### src/rtl/sc_cs_pkg.sv
// Shared encodings for the control-store microsequencer: COND field codes,
// FSM states, and the decode address prefix.
package sc_cs_pkg;

    localparam int CSADDR_W = 11;

    typedef enum logic [2:0] {
        COND_NEXT   = 3'b000,
        COND_BR_N   = 3'b001,
        COND_BR_Z   = 3'b010,
        COND_BR_V   = 3'b011,
        COND_BR_C   = 3'b100,
        COND_BR_IR  = 3'b101,
        COND_JUMP   = 3'b110,
        COND_DECODE = 3'b111
    } cond_e;

    typedef enum logic [1:0] {
        ST_IDLE = 2'd0,
        ST_RUN  = 2'd1,
        ST_HALT = 2'd2
    } state_e;

    // Bit positions inside the {N,Z,V,C} flag bus
    localparam int FLAG_N = 3;
    localparam int FLAG_Z = 2;
    localparam int FLAG_V = 1;
    localparam int FLAG_C = 0;

    localparam logic DECODE_PREFIX = 1'b1;

    typedef struct packed {
        logic sel_next;
        logic sel_jump;
        logic sel_decode;
    } addr_sel_t;

endpackage

### src/rtl/sc_cs_sequencer_if.sv
// Handshake/bus bundle between the microword/datapath side (master) and the
// sequencer (slave).
interface sc_cs_sequencer_if #(
    parameter int CSADDR_W = 11,
    parameter int COUNT_W  = 16
);
    logic                CSSEQ_START_InHigh;
    logic                CSSEQ_HALT_InHigh;
    logic                CSSEQ_TRAP_InHigh;
    logic                CSSEQ_STALL_InHigh;
    logic [2:0]          CSSEQ_COND_InBUS;
    logic [CSADDR_W-1:0] CSSEQ_JUMPADDR_InBUS;
    logic [31:0]         CSSEQ_IR_InBUS;
    logic [3:0]          CSSEQ_FLAGS_InBUS;
    logic [CSADDR_W-1:0] CSSEQ_CSADDR_OutBUS;
    logic                CSSEQ_VALID_OutHigh;
    logic [1:0]          CSSEQ_STATE_OutBUS;
    logic                CSSEQ_WRAP_OutHigh;
    logic [COUNT_W-1:0]  CSSEQ_COUNT_OutBUS;

    modport master (
        output CSSEQ_START_InHigh, CSSEQ_HALT_InHigh, CSSEQ_TRAP_InHigh, CSSEQ_STALL_InHigh,
        output CSSEQ_COND_InBUS, CSSEQ_JUMPADDR_InBUS, CSSEQ_IR_InBUS, CSSEQ_FLAGS_InBUS,
        input  CSSEQ_CSADDR_OutBUS, CSSEQ_VALID_OutHigh, CSSEQ_STATE_OutBUS,
        input  CSSEQ_WRAP_OutHigh, CSSEQ_COUNT_OutBUS
    );

    modport slave (
        input  CSSEQ_START_InHigh, CSSEQ_HALT_InHigh, CSSEQ_TRAP_InHigh, CSSEQ_STALL_InHigh,
        input  CSSEQ_COND_InBUS, CSSEQ_JUMPADDR_InBUS, CSSEQ_IR_InBUS, CSSEQ_FLAGS_InBUS,
        output CSSEQ_CSADDR_OutBUS, CSSEQ_VALID_OutHigh, CSSEQ_STATE_OutBUS,
        output CSSEQ_WRAP_OutHigh, CSSEQ_COUNT_OutBUS
    );
endinterface

### src/rtl/sc_cs_branch_eval.sv
// Combinational COND decode: picks increment, jump field or opcode decode
// address for the next control-store fetch.
module sc_cs_branch_eval
    import sc_cs_pkg::*;
(
    input  logic [2:0]          cond,
    input  logic [3:0]          flags,
    input  logic                ir_bit13,
    input  logic [1:0]          ir_class,
    input  logic [5:0]          ir_op,
    output addr_sel_t           sel,
    output logic [CSADDR_W-1:0] decode_addr
);

    logic take_branch;

    always_comb begin
        take_branch = 1'b0;
        sel         = '{sel_next: 1'b0, sel_jump: 1'b0, sel_decode: 1'b0};
        case (cond_e'(cond))
            COND_BR_N:   take_branch = flags[FLAG_N];
            COND_BR_Z:   take_branch = flags[FLAG_Z];
            COND_BR_V:   take_branch = flags[FLAG_V];
            COND_BR_C:   take_branch = flags[FLAG_C];
            COND_BR_IR:  take_branch = ir_bit13;
            COND_JUMP:   take_branch = 1'b1;
            default:     take_branch = 1'b0;
        endcase

        if (cond_e'(cond) == COND_DECODE) begin
            sel.sel_decode = 1'b1;
        end else if (take_branch) begin
            sel.sel_jump = 1'b1;
        end else begin
            sel.sel_next = 1'b1;
        end
    end

    // Decode lands on 4-word aligned entry points in the upper half of the store
    assign decode_addr = {DECODE_PREFIX, ir_class, ir_op, 2'b00};

endmodule

### src/rtl/sc_cs_sequencer.sv
// Control-store microsequencer: run/halt/trap FSM, CS address register with
// incrementer, sticky wrap flag and saturating retired-microinstruction counter.
module sc_cs_sequencer
    import sc_cs_pkg::*;
#(
    parameter int                    DATAWIDTH_CSADDR = 11,
    parameter int                    DATAWIDTH_COUNT  = 16,
    parameter logic [DATAWIDTH_CSADDR-1:0] TRAP_VECTOR = 11'h7F0
)(
    input  logic           SC_CSSEQ_CLOCK_50,
    input  logic           SC_CSSEQ_RESET_InHigh,
    sc_cs_sequencer_if.slave bus
);

    state_e                      state_reg, state_next;
    logic [DATAWIDTH_CSADDR-1:0] csaddr_reg, csaddr_next;
    logic [DATAWIDTH_COUNT-1:0]  count_reg;
    logic                        wrap_reg;

    logic load_zero, load_trap, load_seq, count_en, valid;

    addr_sel_t                   sel;
    logic [DATAWIDTH_CSADDR-1:0] decode_addr;
    logic [DATAWIDTH_CSADDR-1:0] incr_addr;
    logic                        incr_carry;

    sc_cs_branch_eval u_branch_eval (
        .cond        (bus.CSSEQ_COND_InBUS),
        .flags       (bus.CSSEQ_FLAGS_InBUS),
        .ir_bit13    (bus.CSSEQ_IR_InBUS[13]),
        .ir_class    (bus.CSSEQ_IR_InBUS[31:30]),
        .ir_op       (bus.CSSEQ_IR_InBUS[24:19]),
        .sel         (sel),
        .decode_addr (decode_addr)
    );

    // State register
    always_ff @(posedge SC_CSSEQ_CLOCK_50) begin
        if (SC_CSSEQ_RESET_InHigh) begin
            state_reg <= ST_IDLE;
        end else begin
            state_reg <= state_next;
        end
    end

    // Next-state logic: TRAP outranks HALT, and HALT outranks START while halted
    always_comb begin
        state_next = state_reg;
        case (state_reg)
            ST_IDLE: if (bus.CSSEQ_START_InHigh) state_next = ST_RUN;
            ST_RUN: begin
                if (bus.CSSEQ_TRAP_InHigh)      state_next = ST_RUN;
                else if (bus.CSSEQ_HALT_InHigh) state_next = ST_HALT;
            end
            ST_HALT: begin
                if (bus.CSSEQ_TRAP_InHigh)       state_next = ST_RUN;
                else if (bus.CSSEQ_HALT_InHigh)  state_next = ST_HALT;
                else if (bus.CSSEQ_START_InHigh) state_next = ST_RUN;
            end
            default: state_next = ST_IDLE;
        endcase
    end

    // Output/action decode
    always_comb begin
        load_zero = 1'b0;
        load_trap = 1'b0;
        load_seq  = 1'b0;
        count_en  = 1'b0;
        valid     = (state_reg == ST_RUN);
        case (state_reg)
            ST_IDLE: load_zero = bus.CSSEQ_START_InHigh;
            ST_RUN: begin
                if (bus.CSSEQ_TRAP_InHigh) begin
                    load_trap = 1'b1;
                end else if (!bus.CSSEQ_HALT_InHigh && !bus.CSSEQ_STALL_InHigh) begin
                    load_seq = 1'b1;
                    count_en = 1'b1;
                end
            end
            ST_HALT: load_trap = bus.CSSEQ_TRAP_InHigh;
            default: ;
        endcase
    end

    assign {incr_carry, incr_addr} = {1'b0, csaddr_reg} + {{DATAWIDTH_CSADDR{1'b0}}, 1'b1};

    always_comb begin
        csaddr_next = csaddr_reg;
        if (load_zero) begin
            csaddr_next = '0;
        end else if (load_trap) begin
            csaddr_next = TRAP_VECTOR;
        end else if (load_seq) begin
            if (sel.sel_decode)    csaddr_next = decode_addr;
            else if (sel.sel_jump) csaddr_next = bus.CSSEQ_JUMPADDR_InBUS;
            else                   csaddr_next = incr_addr;
        end
    end

    always_ff @(posedge SC_CSSEQ_CLOCK_50) begin
        if (SC_CSSEQ_RESET_InHigh) begin
            csaddr_reg <= '0;
            wrap_reg   <= 1'b0;
            count_reg  <= '0;
        end else begin
            csaddr_reg <= csaddr_next;
            if (load_seq && sel.sel_next && incr_carry) begin
                wrap_reg <= 1'b1;
            end
            if (count_en && (count_reg != {DATAWIDTH_COUNT{1'b1}})) begin
                count_reg <= count_reg + 1'b1;
            end
        end
    end

    assign bus.CSSEQ_CSADDR_OutBUS = csaddr_reg;
    assign bus.CSSEQ_VALID_OutHigh = valid;
    assign bus.CSSEQ_STATE_OutBUS  = state_reg;
    assign bus.CSSEQ_WRAP_OutHigh  = wrap_reg;
    assign bus.CSSEQ_COUNT_OutBUS  = count_reg;

endmodule

### src/flat_wrapper.sv
// flat-port wrapper written by rule: the top's interface ports become plain ports
module sc_cs_sequencer_flat import sc_cs_pkg::*;
#(
    parameter int                    DATAWIDTH_CSADDR = 11,
    parameter int                    DATAWIDTH_COUNT  = 16,
    parameter logic [DATAWIDTH_CSADDR-1:0] TRAP_VECTOR = 11'h7F0
)
  (SC_CSSEQ_CLOCK_50, SC_CSSEQ_RESET_InHigh, bus_CSSEQ_START_InHigh, bus_CSSEQ_HALT_InHigh, bus_CSSEQ_TRAP_InHigh, bus_CSSEQ_STALL_InHigh, bus_CSSEQ_COND_InBUS, bus_CSSEQ_JUMPADDR_InBUS, bus_CSSEQ_IR_InBUS, bus_CSSEQ_FLAGS_InBUS, bus_CSSEQ_CSADDR_OutBUS, bus_CSSEQ_VALID_OutHigh, bus_CSSEQ_STATE_OutBUS, bus_CSSEQ_WRAP_OutHigh, bus_CSSEQ_COUNT_OutBUS);
  sc_cs_sequencer_if #(.CSADDR_W(11), .COUNT_W(16)) bus_i ();
  input  logic SC_CSSEQ_CLOCK_50;
  input  logic SC_CSSEQ_RESET_InHigh;
  input wire logic [$bits(bus_i.CSSEQ_START_InHigh)-1:0] bus_CSSEQ_START_InHigh;
  input wire logic [$bits(bus_i.CSSEQ_HALT_InHigh)-1:0] bus_CSSEQ_HALT_InHigh;
  input wire logic [$bits(bus_i.CSSEQ_TRAP_InHigh)-1:0] bus_CSSEQ_TRAP_InHigh;
  input wire logic [$bits(bus_i.CSSEQ_STALL_InHigh)-1:0] bus_CSSEQ_STALL_InHigh;
  input wire logic [$bits(bus_i.CSSEQ_COND_InBUS)-1:0] bus_CSSEQ_COND_InBUS;
  input wire logic [$bits(bus_i.CSSEQ_JUMPADDR_InBUS)-1:0] bus_CSSEQ_JUMPADDR_InBUS;
  input wire logic [$bits(bus_i.CSSEQ_IR_InBUS)-1:0] bus_CSSEQ_IR_InBUS;
  input wire logic [$bits(bus_i.CSSEQ_FLAGS_InBUS)-1:0] bus_CSSEQ_FLAGS_InBUS;
  output wire logic [$bits(bus_i.CSSEQ_CSADDR_OutBUS)-1:0] bus_CSSEQ_CSADDR_OutBUS;
  output wire logic [$bits(bus_i.CSSEQ_VALID_OutHigh)-1:0] bus_CSSEQ_VALID_OutHigh;
  output wire logic [$bits(bus_i.CSSEQ_STATE_OutBUS)-1:0] bus_CSSEQ_STATE_OutBUS;
  output wire logic [$bits(bus_i.CSSEQ_WRAP_OutHigh)-1:0] bus_CSSEQ_WRAP_OutHigh;
  output wire logic [$bits(bus_i.CSSEQ_COUNT_OutBUS)-1:0] bus_CSSEQ_COUNT_OutBUS;
  assign bus_i.CSSEQ_START_InHigh = bus_CSSEQ_START_InHigh;
  assign bus_i.CSSEQ_HALT_InHigh = bus_CSSEQ_HALT_InHigh;
  assign bus_i.CSSEQ_TRAP_InHigh = bus_CSSEQ_TRAP_InHigh;
  assign bus_i.CSSEQ_STALL_InHigh = bus_CSSEQ_STALL_InHigh;
  assign bus_i.CSSEQ_COND_InBUS = bus_CSSEQ_COND_InBUS;
  assign bus_i.CSSEQ_JUMPADDR_InBUS = bus_CSSEQ_JUMPADDR_InBUS;
  assign bus_i.CSSEQ_IR_InBUS = bus_CSSEQ_IR_InBUS;
  assign bus_i.CSSEQ_FLAGS_InBUS = bus_CSSEQ_FLAGS_InBUS;
  assign bus_CSSEQ_CSADDR_OutBUS = bus_i.CSSEQ_CSADDR_OutBUS;
  assign bus_CSSEQ_VALID_OutHigh = bus_i.CSSEQ_VALID_OutHigh;
  assign bus_CSSEQ_STATE_OutBUS = bus_i.CSSEQ_STATE_OutBUS;
  assign bus_CSSEQ_WRAP_OutHigh = bus_i.CSSEQ_WRAP_OutHigh;
  assign bus_CSSEQ_COUNT_OutBUS = bus_i.CSSEQ_COUNT_OutBUS;
  sc_cs_sequencer #(.DATAWIDTH_CSADDR(DATAWIDTH_CSADDR), .DATAWIDTH_COUNT(DATAWIDTH_COUNT), .TRAP_VECTOR(TRAP_VECTOR)) u_core (.SC_CSSEQ_CLOCK_50(SC_CSSEQ_CLOCK_50), .SC_CSSEQ_RESET_InHigh(SC_CSSEQ_RESET_InHigh), .bus(bus_i));
endmodule
### config.mk
export PLATFORM = ihp-sg13g2
export DESIGN_NAME = sc_cs_sequencer_flat
export DESIGN_NICKNAME = d
export VERILOG_FILES = /design/src/rtl/sc_cs_pkg.sv /design/src/rtl/sc_cs_sequencer_if.sv /design/src/rtl/sc_cs_branch_eval.sv /design/src/rtl/sc_cs_sequencer.sv /design/src/flat_wrapper.sv
export SDC_FILE = /design/constraint.sdc
export NUM_CORES = 1
export LEC_CHECK = 0
export ABC_AREA = 1
export BUFFER_PORTS_ARGS = -buffer_cell sg13g2_buf_2
export CORE_AREA = 20 20 108 111
export CTS_CLUSTER_DIAMETER = 200
export DETAILED_ROUTE_END_ITERATION = 6
export DIE_AREA = 0 0 128 131
export PLACE_DENSITY = 0.78
export SKIP_CTS_REPAIR_TIMING = 1
export SYNTH_ARGS = -nofsm -noshare
export SYNTH_HDL_FRONTEND = slang
export SYNTH_HIERARCHICAL = 1
export SYNTH_SLANG_ARGS = --single-unit
export TNS_END_PERCENT = 20
### constraint.sdc
create_clock -name SC_CSSEQ_CLOCK_50 -period 1.6 [get_ports SC_CSSEQ_CLOCK_50]
set_clock_uncertainty 0.05 [all_clocks]
set_input_delay 0.48 -clock SC_CSSEQ_CLOCK_50 [delete_from_list [all_inputs] [get_ports SC_CSSEQ_CLOCK_50]]
set_output_delay 0.48 -clock SC_CSSEQ_CLOCK_50 [all_outputs]
set_load 0.05 [all_outputs]
==> results of run 1 <==
synthesized netlist by cell type (all sizes together):
| library cell | number | area (sq um) |
|---|---|---|
| nand2b | 6 | 54.4 |
| buf | 19 | 161 |
| a21o | 6 | 76.2 |
| dfrbpq | 30 | 1470 |
| and2 | 1 | 9.07 |
| tielo | 1 | 7.26 |
| inv | 41 | 240 |
| nand2 | 44 | 341 |
| or2 | 1 | 9.07 |
| a221oi | 7 | 102 |
| nor3 | 14 | 171 |
| nor2 | 28 | 218 |
| xor2 | 2 | 29.0 |
| tiehi | 2 | 14.5 |
| nor2b | 3 | 30.8 |
| nor4 | 1 | 10.9 |
| nand3 | 21 | 191 |
| nand4 | 3 | 32.7 |
| a21oi | 34 | 314 |
| xnor2 | 7 | 102 |
| o21ai | 18 | 163 |
worst max-delay path: stages, from the launching register on:
cell and delay [ns]:
dfrbpq_2 0.20, nand2_2 0.06, nor3_2 0.12, nand3_1 0.14
nor3_2 0.12, nand3_1 0.13, nor3_2 0.14, nand3_1 0.11
buf_4 0.11, nand2_2 0.05, buf_2 0.10, nand2_2 0.05
a21oi_1 0.07
registers in the layout, indices dropped and copies added, names as in the netlist:
signal and flops:
u_core/bus.CSSEQ_STATE_OutBUS 2, u_core/bus.CSSEQ_CSADDR_OutBUS 11, u_core/bus.CSSEQ_WRAP_OutHigh 1, u_core/bus.CSSEQ_COUNT_OutBUS 16
kinds of logic after synthesis:
kind of cell	count (synthesis)	share of synthesized area
AOI/OAI and AO/OA	65	0.175
xor gates and xnor gates	9	0.0349
buffers and inverters	60	0.107
DFF	30	0.392
other	3	0.00581
and+or+nand+nor	122	0.285
stage by stage:
stage | power, W | cells | hold WS, ns
after floorplan | 0.00120 | 319 | 0.372
after global placement | 0.00126 | 392 | 0.234
after global routing | 0.00172 | 409 | 0.273
after CTS | 0.00167 | 403 | 0.250
final | 0.00166 | 409 | 0.245
after detailed placement | 0.00127 | 392 | 0.238
routing by layer:
| layer | up-vias | wire length, microns |
|---|---|---|
| Metal3 | 20 | 3540 |
| Metal4 | 0 | 81 |
| Metal5 | - | 0 |
| Metal2 | 935 | 4410 |
| Metal1 | 1172 | - |
worst paths after layout:
check / to / startpoint
max: u_core/bus.CSSEQ_COUNT_OutBUS[2] / u_core/bus.CSSEQ_COUNT_OutBUS[1]
max reg2reg: u_core/bus.CSSEQ_COUNT_OutBUS[2] / u_core/bus.CSSEQ_COUNT_OutBUS[1]
min: u_core/bus.CSSEQ_WRAP_OutHigh / u_core/bus.CSSEQ_WRAP_OutHigh
min reg2reg: u_core/bus.CSSEQ_WRAP_OutHigh / u_core/bus.CSSEQ_WRAP_OutHigh
area by class of cell:
class,count,share of cell area
tie cells,33,0.0491
multi-input cells,196,0.390
clock inverters,2,0.00223
flip-flops and latches,30,0.302
clock buffers,9,0.0268
inverters,41,0.0491
repair buffers,98,0.180
where the power goes:
group          total [W]  internal (W)  switching [W]
clock network   0.000398      0.000209       0.000188
registers        0.00105       0.00104      0.0000109
logic           0.000211     0.0000790       0.000132
==> metrics list, run 1 <==
- The flow ran to the end, and the final reports show no timing, DRC or antenna violations.
* Register-to-Register Setup Slack: 0.03 ns
- Summing all placed instances gives a cell area of 4620 sq um.
- From bottom edge to top edge, the die measures 131 microns.
- Clock tree synthesis found a total of 30 sinks.
- Tapcells: 0
* Area of all placed cells without fillers: 4870 sq um
- For this run, global-route usage on Metal3 was measured as 0.106.
- In this run the worst path has a maximum fanout of 6.
- Worst supply voltage drop on vdd: 8.21 mV
- During I/O placement, the number of pins put on the boundary was 87.
- The worst register-to-register path has a depth of 12.
- The first TritonRoute pass finished after 4 iterations.
* Unique masters post-synth: 30
- At the later pin of the worst-skew pair, clock insertion delay measures 0.22 ns.
- Max-cap violations: 0
* Kind of critical path: flip-flop to flip-flop
* Core Area: 7640 sq um
- The analysis attributes to cell leakage a power of 189 nW.
- Dividing the detail-routed via count by the number of cells gives 5.20.
* Final cell utilization of the core: 0.638
- Routability congestion estimate from global placement: 0.534
- The worst setup path is captured at a flip-flop.
* Sequential cell area in the final layout: 1470 sq um
- For this block, the routed nets add up to 8020 microns of wire.
* Antenna violations before repair: 0
- Timing analysis after detailed placement gives a worst setup slack of 0.0492 ns.
- The area growth from synthesis to layout is 30.1%.
- In the global route stage, Metal2 resource usage came out at 0.164.
- # setup viols final: 0
- Across all layers, the routed design uses 2127 vias.
- For the pin with the worst max-slew slack, the measured transition is 0.227 ns.
- Pin count of the biggest net entering global routing: 9
- Counting I/O delays and the setup requirement, the final critical path takes 1.57 ns.
- Number of stages on the worst hold path: 2
- Headroom to the max-slew limit came out at 0.909.
* Synthesized flop and latch total: 30
- For this block, the initial DRC count from the detailed router was 95.
* Hold Violations, Final: 0
- TritonCTS built the clock tree.
- Least setup slack across all paths after layout: 0.0308 ns
- Most frequent cells in the layout: buf_2, inv_1, nand2_1
- Initial core utilization: 0.490
- Required time of the critical path: 1.64 ns
- The H-tree was split into 3 levels.
* Cell chosen for the clock root: buf_4
* WL/cell: 19.6 microns
* Number of instances in the synthesized netlist: 289
- Area of the mapped netlist: 3740 sq um
- The via count of the first global-routing pass came to 2137.
- Mean instance size in the synthesized netlist: 13.0 sq um
- Overall overflow remaining after global route: 0
- Global routing's busiest layer: Metal2
- Of the cells placed in the final design, the portion with a size suffix greater than 1 is 0.281.
- Data arrives at the worst endpoint at 1.61 ns.
* Fillers: 442
- The share of the Yosys chip area taken by registers is 0.392.
- The number of antenna diodes in the final layout is 0.
- In this run the tool buffered the top-level ports with 63 buffer cells.
- In the routed design, unresolved DRC markers number 0.
- Leading cell type in the layout, fill and taps excluded: buf_2
* Sum of net half-perimeters after detailed placement: 6550 microns
* First-pass GRT wire length: 12400 microns
- Clock transition time at the flip-flop clock pins of the worst setup and hold paths: 0.04 ns
- Final count of pins violating max slew: 0
* Max-fanout violation count: 0
- Die X-Extent: 128 microns
- The floorplan has 23 rows.
* Crit start category: flip-flop
- Power spread over the standard cell area amounts to 340 nW/um^2.
- For this run, global-route usage on Metal4 was measured as 0.
- Sum of negative setup slack: 0 ns
- Across every metal layer, demand over resource in global routing totals 0.0659.
- In the finished design, the share of the clock period the worst path needs comes to 0.981.
* Unrepaired setup endpoints after global routing: yes
- Counting along the longest clock path gives a buffer depth of 2.
- Antenna-violating nets left: 0
- After the last flow step, the layout net total stands at 465.
* Number of buffers inserted during clock tree synthesis: 9
- Worst hold path type: flip-flop to flip-flop
- Timing would allow up to 637 MHz.
- Total Die Area: 16800 sq um
- In the final layout, the multi-input gates occupy 1900 sq um.
- The Yosys step of the flow raised 5 warnings.
(Power assumes the default switching activity.)
==> inputs of run 2 (changes only) <==
--- a/config.mk
+++ b/config.mk
@@ -6,12 +6,12 @@
 export NUM_CORES = 1
 export LEC_CHECK = 0
 export ABC_AREA = 1
-export BUFFER_PORTS_ARGS = -buffer_cell sg13g2_buf_2
-export CORE_AREA = 20 20 108 111
+export CORE_AREA = 20 20 104 107
 export CTS_CLUSTER_DIAMETER = 200
 export DETAILED_ROUTE_END_ITERATION = 6
-export DIE_AREA = 0 0 128 131
-export PLACE_DENSITY = 0.78
+export DIE_AREA = 0 0 124 127
+export DONT_BUFFER_PORTS = 1
+export PLACE_DENSITY = 0.7
 export SKIP_CTS_REPAIR_TIMING = 1
 export SYNTH_ARGS = -nofsm -noshare
 export SYNTH_HDL_FRONTEND = slang
==> run 2 against run 1 <==
Count of clock-buffer cells in the layout unchanged. Routed wire length fell by 0.27%. Register-to-register slack barely moved.
==> metrics list, run 2 (synthesized netlist as in run 1, its figures left out) <==
- The flow ran to the end, and the final reports show no timing, DRC or antenna violations.
- Final cell utilization of the core: 0.645 (+0.00709)
- DRC violations left: 0 (unchanged)
* Least setup slack across all paths after layout: 0.0286 ns (-0.00223 ns)
- Pin count of the biggest net entering global routing: 12 (+3)
- Switching pwr: 0.000316 W (-4.9%)
* Delay-heaviest family, CP: simple AND/OR/NAND/NOR gates
- The peak fanout along the critical path was 4 (-2).
- Final std cells w/o fill: 367 (-10%)
- The initial cell density of the core came to 0.539 (+0.0488).
* Worst slack at placement: -0.0190 ns (-0.0681 ns)
- # setup viols final: 0 (unchanged)
- Among all stages on the critical path, the largest delay is contributed by dfrbpq_2.
* Clock network latency to the later pin of the worst-skew pair: 0.22 ns (about the same)
- Leakage power of the design: 166 nW (-12%)
* Crit path DAT: 1.62 ns (about the same)
* Diode count: 0 (unchanged)
- The top achievable clock speed came to 636 MHz (-0.14%).
- The via count is 2000 (-6.0%).
- Final period demand of the worst path: 1.57 ns (+0.00223 ns)
- The critical path in this run is classified as flip-flop to flip-flop.
* Placed Instances: 347 (-11%)
- TritonCTS clock tree: built
- The weighted congestion at the end of routability-driven global placement is 0.557 (+4.3%).
* Combined area of the multi-input logic cells: 1900 sq um (about the same)
- Crit start category: flip-flop
- Relative to the synthesized area, the layout overhead comes to 19.7%.
* Antenna-violating nets left: 0 (unchanged)
- Number of global-route vias before repair: 1934 (-9.5%)
- The transition time of the tightest slew-check pin is 0.302 ns (+0.0749 ns).
- Number of nets in the layout: 423 (-9.0%)
- Cell-by-cell trace of the critical path: nand2_2, nor3_2, nand3_1, nor3_2, nand3_1, nor3_2, nand3_1, buf_4, nand2_2, buf_8, nand2_1, a21oi_2
* TritonRoute pass-1 iters: 4 (unchanged)
- The normalized max-slew margin was 0.880 (-0.0299).
- Switching share of total power: 0.195 (-0.00488)
- The critical path's largest stage delay was 0.19 ns (about the same).
- Max-cap violations: 0 (unchanged)
- The max-fanout violation count is 0 (unchanged).
- The combined buffer and inverter count along the critical path is 2 (unchanged).
- Part of the power in registers: 0.653 (+0.021)
- Most frequent cells in the layout: buf_1, inv_1, nand2_1
* Combinational share of power: 0.105 (-0.023)
- Wire length reported by the detailed router: 8000 microns (-0.27%)
- STA classifies the critical path endpoint as a flip-flop.
* Hold Violations, Final: 0 (unchanged)
- The initial DRC count was 50 (-47%).
- The share of layout cells above drive strength 1 was 0.147 (-0.134).
* Sequential cell area in the final layout: 1470 sq um (unchanged)
* WL/cell: 21.8 microns (+11%)
- Period utilisation layout: 0.982 (+0.00139)
* Site row count: 22 (-4.3%)
* Clock Power Share: 0.242 (+0.002)
* Pwr/cell area: 360 nW/um^2 (+6.0%)
* Clock transition time at the flip-flop clock pins of the worst setup and hold paths: 0.04 ns (about the same)
- In this run the worst hold path is classified as primary input to flip-flop.
- Maximum number of buffers from clock root to sink: 2 (unchanged)
- Max reg flops: 16 (unchanged)
- First-pass GRT wire length: 11800 microns (-4.7%)
- The maximum level of the CTS H-tree came to 3 (unchanged).
- Leaving out fill and tap cells, the most frequent cell in the layout is buf_1.
- The tap cell count came to 0 (unchanged).
- Setup repair after global routing could not meet its margin everywhere.
- CTS placed an instance of buf_4 at the clock tree root.
* Number of buffers inserted during clock tree synthesis: 9 (unchanged)
- Sum of negative setup slack: 0 ns (unchanged)
* Sinks on the clock net: 30 (unchanged)
- The maximum VDD drop came to 2.27 mV (-72%).
* Overall fraction of global-route tracks in use: 0.0680 (+0.00206)
- Total power: 0.00162 W (-2.5%)
- The total grt overflow came to 0 (unchanged).
* Vias per cell: 5.45 (+4.8%)
- Sum of net half-perimeters after detailed placement: 6480 microns (-1.0%)
* Overall die height: 127 microns (-3.1%)
* Core Area: 6950 sq um (-9.1%)
* Die X-Extent: 124 microns (-3.1%)
* Antenna violations before repair: 0 (unchanged)
* Fillers: 392 (-11%)
* Final count of pins violating max slew: 0 (unchanged)
* Buffers added on ports: 0 (-100%)
- The total internal power was 0.00130 W (-1.9%).
* Total Die Area: 15700 sq um (-6.1%)
* Boundary pin count: 87 (unchanged)
- Required time of the critical path: 1.65 ns (about the same)
-- run 2: cell types whose count changed in the layout (fill, tap and decap cells not counted), sizes merged --
cell,before,now
buf,107,65
-- run 2: layer usage --
| metal | GRT usage | vias up | routed length (microns) |
|---|---|---|---|
| Metal5 | 0 | - | 0 |
| Metal4 | 0 | 0 | 111 |
| Metal3 | 0.112 | 21 | 3680 |
| Metal2 | 0.167 | 890 | 4210 |
| Metal1 | - | 1089 | - |
-- run 2: path summary, 6_finish.rpt --
kind | from | to | slack, ns | depth (start not counted)
worst min-delay path | SC_CSSEQ_RESET_InHigh | u_core/bus.CSSEQ_COUNT_OutBUS[2] | 0.26 | 1
worst max register to register | u_core/bus.CSSEQ_COUNT_OutBUS[0] | u_core/bus.CSSEQ_COUNT_OutBUS[11] | 0.03 | 12
worst max-delay path | u_core/bus.CSSEQ_COUNT_OutBUS[0] | u_core/bus.CSSEQ_COUNT_OutBUS[11] | 0.03 | 12
worst min register to register | u_core/bus.CSSEQ_COUNT_OutBUS[3] | u_core/bus.CSSEQ_COUNT_OutBUS[3] | 0.27 | 2
-- run 2: per-stage QoR --
stage | instance area, sq um | hold WS (ns)
5_1_grt | 4480 | 0.248
2_1_floorplan | 3970 | 0.372
6_report | 4480 | 0.260
4_1_cts | 4310 | 0.259
3_3_place_gp | 4170 | 0.257
3_5_place_dp | 4170 | 0.261
-- run 2: power by group through the flow --
| stage | Sequential [W] | Clock [W] | Combinational, W |
|---|---|---|---|
| after floorplan | 0.00109 | 0 | 0.000109 |
| after global placement | 0.00106 | 0 | 0.000159 |
| after detailed placement | 0.00107 | 0 | 0.000163 |
| after CTS | 0.00105 | 0.000403 | 0.000163 |
| after global routing | 0.00106 | 0.000433 | 0.000186 |
| final | 0.00105 | 0.000392 | 0.000169 |
-- run 2: area by class of cell --
class                           instances  area share
Clock buffer                            9      0.0291
Clock inverter                          2     0.00243
Inverter                               41      0.0534
Multi-Input combinational cell        196       0.425
Sequential cell                        30       0.329
Tie cell                               33      0.0534
Timing Repair Buffer                   56       0.108
==> inputs of run 3 (changes only) <==
--- a/config.mk
+++ b/config.mk
@@ -5,11 +5,11 @@
 export SDC_FILE = /design/constraint.sdc
 export NUM_CORES = 1
 export LEC_CHECK = 0
-export ABC_AREA = 1
-export CORE_AREA = 20 20 104 107
+export ABC_AREA = 0
+export CORE_AREA = 20 20 105 108
 export CTS_CLUSTER_DIAMETER = 200
 export DETAILED_ROUTE_END_ITERATION = 6
-export DIE_AREA = 0 0 124 127
+export DIE_AREA = 0 0 125 128
 export DONT_BUFFER_PORTS = 1
 export PLACE_DENSITY = 0.7
 export SKIP_CTS_REPAIR_TIMING = 1
==> run 3 against run 2 <==
Setup slack improved by 0.11 ns. Sequential power barely moved. Combinational power fell by 8%. Non-clock buffer count fell by 14. Worst hold slack improved by 0.0091 ns. Core utilization fell by 2.2 points. Global-route usage rose by 0.53 points.
==> metrics list, run 3 <==
* Cell chosen for the clock root: buf_4
- The worst hold path belongs to the class primary input to flip-flop.
- The share of the synthesized area in the top cell type is 0.379 (-0.0130).
- The final period utilization came to 0.913 (-0.0694).
- The final design utilization came to 0.623 (-0.0221).
- Number of global-route vias before repair: 2104 (+8.8%)
- After synthesis, the largest family of logic cells by area is simple AND/OR/NAND/NOR gates.
* Peak clock frequency supported by timing: 685 MHz (+7.6%)
* Most frequent cells in the layout: buf_1, tiehi, dfrbpq_1
- The share of the synthesized netlist area taken by xor and xnor gates was 0.00375 (-0.0311).
* Most common cell in the netlist: dfrbpq_1
- Pwr/cell area: 363 nW/um^2 (+0.81%)
* Boundary pin count: 87 (unchanged)
- Outcome: complete, no violations
* Tapcells: 0 (unchanged)
* First-pass GRT wire length: 13000 microns (+10%)
- The standby leakage power came to 177 nW (+6.8%).
- The final antenna-violating net count came to 0 (unchanged).
- The distinct cell type count after synthesis came to 29 (-3.3%).
- TritonCTS built the clock tree.
* Mean instance size in the synthesized netlist: 13.8 sq um (+6.8%)
- WL/cell: 24.1 microns (+11%)
* Die X-Extent: 125 microns (+0.81%)
* Diode count: 0 (unchanged)
- DRC violations left: 0 (unchanged)
- Slew at the pin closest to its max-slew limit: 0.358 ns (+0.0561 ns)
- Share of cells above drive strength 1: 0.0503 (-0.0968)
* Pin count of the biggest net entering global routing: 26 (+14)
* Portion of netlist area occupied by mux cells: 0.0468 (+0.0468)
* Overall die height: 128 microns (+0.79%)
- Number of instances in the synthesized netlist: 280 (-3.1%)
* Number of buffers inserted during clock tree synthesis: 9 (unchanged)
- Setup repair after global routing left no endpoint under its margin.
- Worst setup EP type: flip-flop
- Final period demand of the worst path: 1.46 ns (-0.111 ns)
- Crit start category: primary input
- The simple-gate share of the synthesized area is 0.322 (+0.0369).
- Ranked by instance count, the synthesized netlist is headed by dfrbpq_1, a21oi_1, buf_1.
- The max-fanout violation count is 0 (unchanged).
- Total Die Area: 16000 sq um (+1.6%)
* Crit path DAT: 1.49 ns (-0.13 ns)
- The required arrival time at the worst endpoint was 1.63 ns (-0.02 ns).
- The number of failing hold endpoints at the final stage was 0 (unchanged).
- The initial cell density of the core was 0.551 (+0.0122).
- The number of standard-cell rows in the floorplan was 22 (unchanged).
- The normalized max-slew margin came to 0.857 (-0.0224).
- The routed wire length came to 8150 microns (+1.8%).
- The overall fraction of global-route tracks in use was 0.0733 (+0.00532).
- Clock transition time at the flip-flop clock pins of the worst setup and hold paths: 0.04 ns (about the same)
- Number of H-tree levels: 3 (unchanged)
- # setup viols final: 0 (unchanged)
* Max reg flops: 16 (unchanged)
- The largest total area in the synthesized netlist belongs to dfrbpq_1.
* Routability congestion estimate from global placement: 0.554 (-0.56%)
* Number of warnings printed during yosys synthesis: 5 (unchanged)
- Number of nets in the layout: 394 (-6.9%)
* Leading cell type in the layout, fill and taps excluded: buf_1
- Area of all placed cells without fillers: 4380 sq um (-2.3%)
* Share of the synthesized area in compound gates (AO/OA/AOI/OAI): 0.165 (-0.00958)
* Violation count after the first detailed-routing iteration: 136 (+170%)
- Sum of net half-perimeters after detailed placement: 6610 microns (+2.0%)
- Max-cap violations: 0 (unchanged)
* Largest cells by area after synthesis: dfrbpq_1, a21oi_1, a221oi_1, mux2_1, o21ai_1
* Kind of critical path: primary input to flip-flop
* Predominant post-synthesis flop cell: dfrbpq_1
* TritonRoute pass-1 iters: 4 (unchanged)
- Growth of design area from synthesis to finish: 13.0%
* Peak fanout along the critical path: 8 (+4)
- Clock network latency to the later pin of the worst-skew pair: 0.22 ns (about the same)
* Total number of vias: 2057 (+2.9%)
- The final number of max-transition violations came to 0 (unchanged).
- Vias per cell: 6.09 (+12%)
- The area inside the core boundary came to 7030 sq um (+1.1%).
- Area of placed instances: 4240 sq um (+1.6%)
* Area of the mapped netlist: 3870 sq um (+3.4%)
* Maximum number of buffers from clock root to sink: 2 (unchanged)
* Antenna violations before repair: 0 (unchanged)
- Synthesized flop and latch total: 30 (unchanged)
* Worst supply voltage drop on vdd: 2.32 mV (+2.0%)
* Buffers added on ports: 0 (unchanged)
- The CTS sink count came to 30 (unchanged).
- The sequential area share after synthesis was 0.379 (-0.0130).
- Overall overflow remaining after global route: 0 (unchanged)
[run 3: kinds of logic after synthesis]
family | count (synthesis)
simple gates | 130
compound gates | 61
buf+inv | 45
flops | 30
mux | 10
other cells | 3
xor+xnor | 1
[run 3: cell type report]
cell class	count	area, sq um
clock buffer	9	131
sequential	30	1470
inverter	20	111
clock inverter	2	10.9
multi-input combinational	202	2080
fill	391	2650
timing repair buffer	42	334
tie	33	240
[run 3: worst max-delay path, stage by stage]
cell	delay, ns
o21ai_1	0.09
a21oi_1	0.09
nand3b_1	0.26
buf_8	0.15
buf_1	0.08
o21ai_1	0.11
a221oi_1	0.11
nor3_1	0.12
[run 3: power breakdown]
group	internal (W)	total, W	switching (W)
Clock	0.000209	0.000380	0.000171
Combinational	0.0000575	0.000156	0.0000984
Sequential	0.00103	0.00105	0.0000208
[run 3: path summary, 6_finish.rpt]
kind / from / end / slack, ns / depth (start not counted)
setup / recovery: bus_CSSEQ_COND_InBUS[2] / u_core/bus.CSSEQ_CSADDR_OutBUS[5] / 0.14 / 8
hold / removal: SC_CSSEQ_RESET_InHigh / u_core/bus.CSSEQ_COUNT_OutBUS[15] / 0.27 / 1
setup reg to reg: u_core/bus.CSSEQ_CSADDR_OutBUS[1] / u_core/bus.CSSEQ_CSADDR_OutBUS[7] / 0.21 / 5
hold reg to reg: u_core/bus.CSSEQ_CSADDR_OutBUS[3] / u_core/bus.CSSEQ_CSADDR_OutBUS[3] / 0.29 / 2
[run 3: layer usage]
metal,up-vias,wire length [microns],global-route usage
Metal1,1106,-,-
Metal2,908,4200,0.183
Metal3,43,3760,0.119
Metal4,0,185,0
Metal5,-,0,0
[run 3: through the flow]
stage               total power [W]  setup WS [ns]  hold slack [ns]  instances  TNS [ns]
finish                      0.00159          0.140            0.269        338         0
floorplan                   0.00119         0.0119            0.367        310         0
global placement            0.00122        -0.0365            0.277        327    -0.194
global route                0.00166         0.0483            0.248        338         0
detailed placement          0.00122        -0.0774            0.279        327    -0.308
CTS                         0.00160          0.141            0.264        338         0
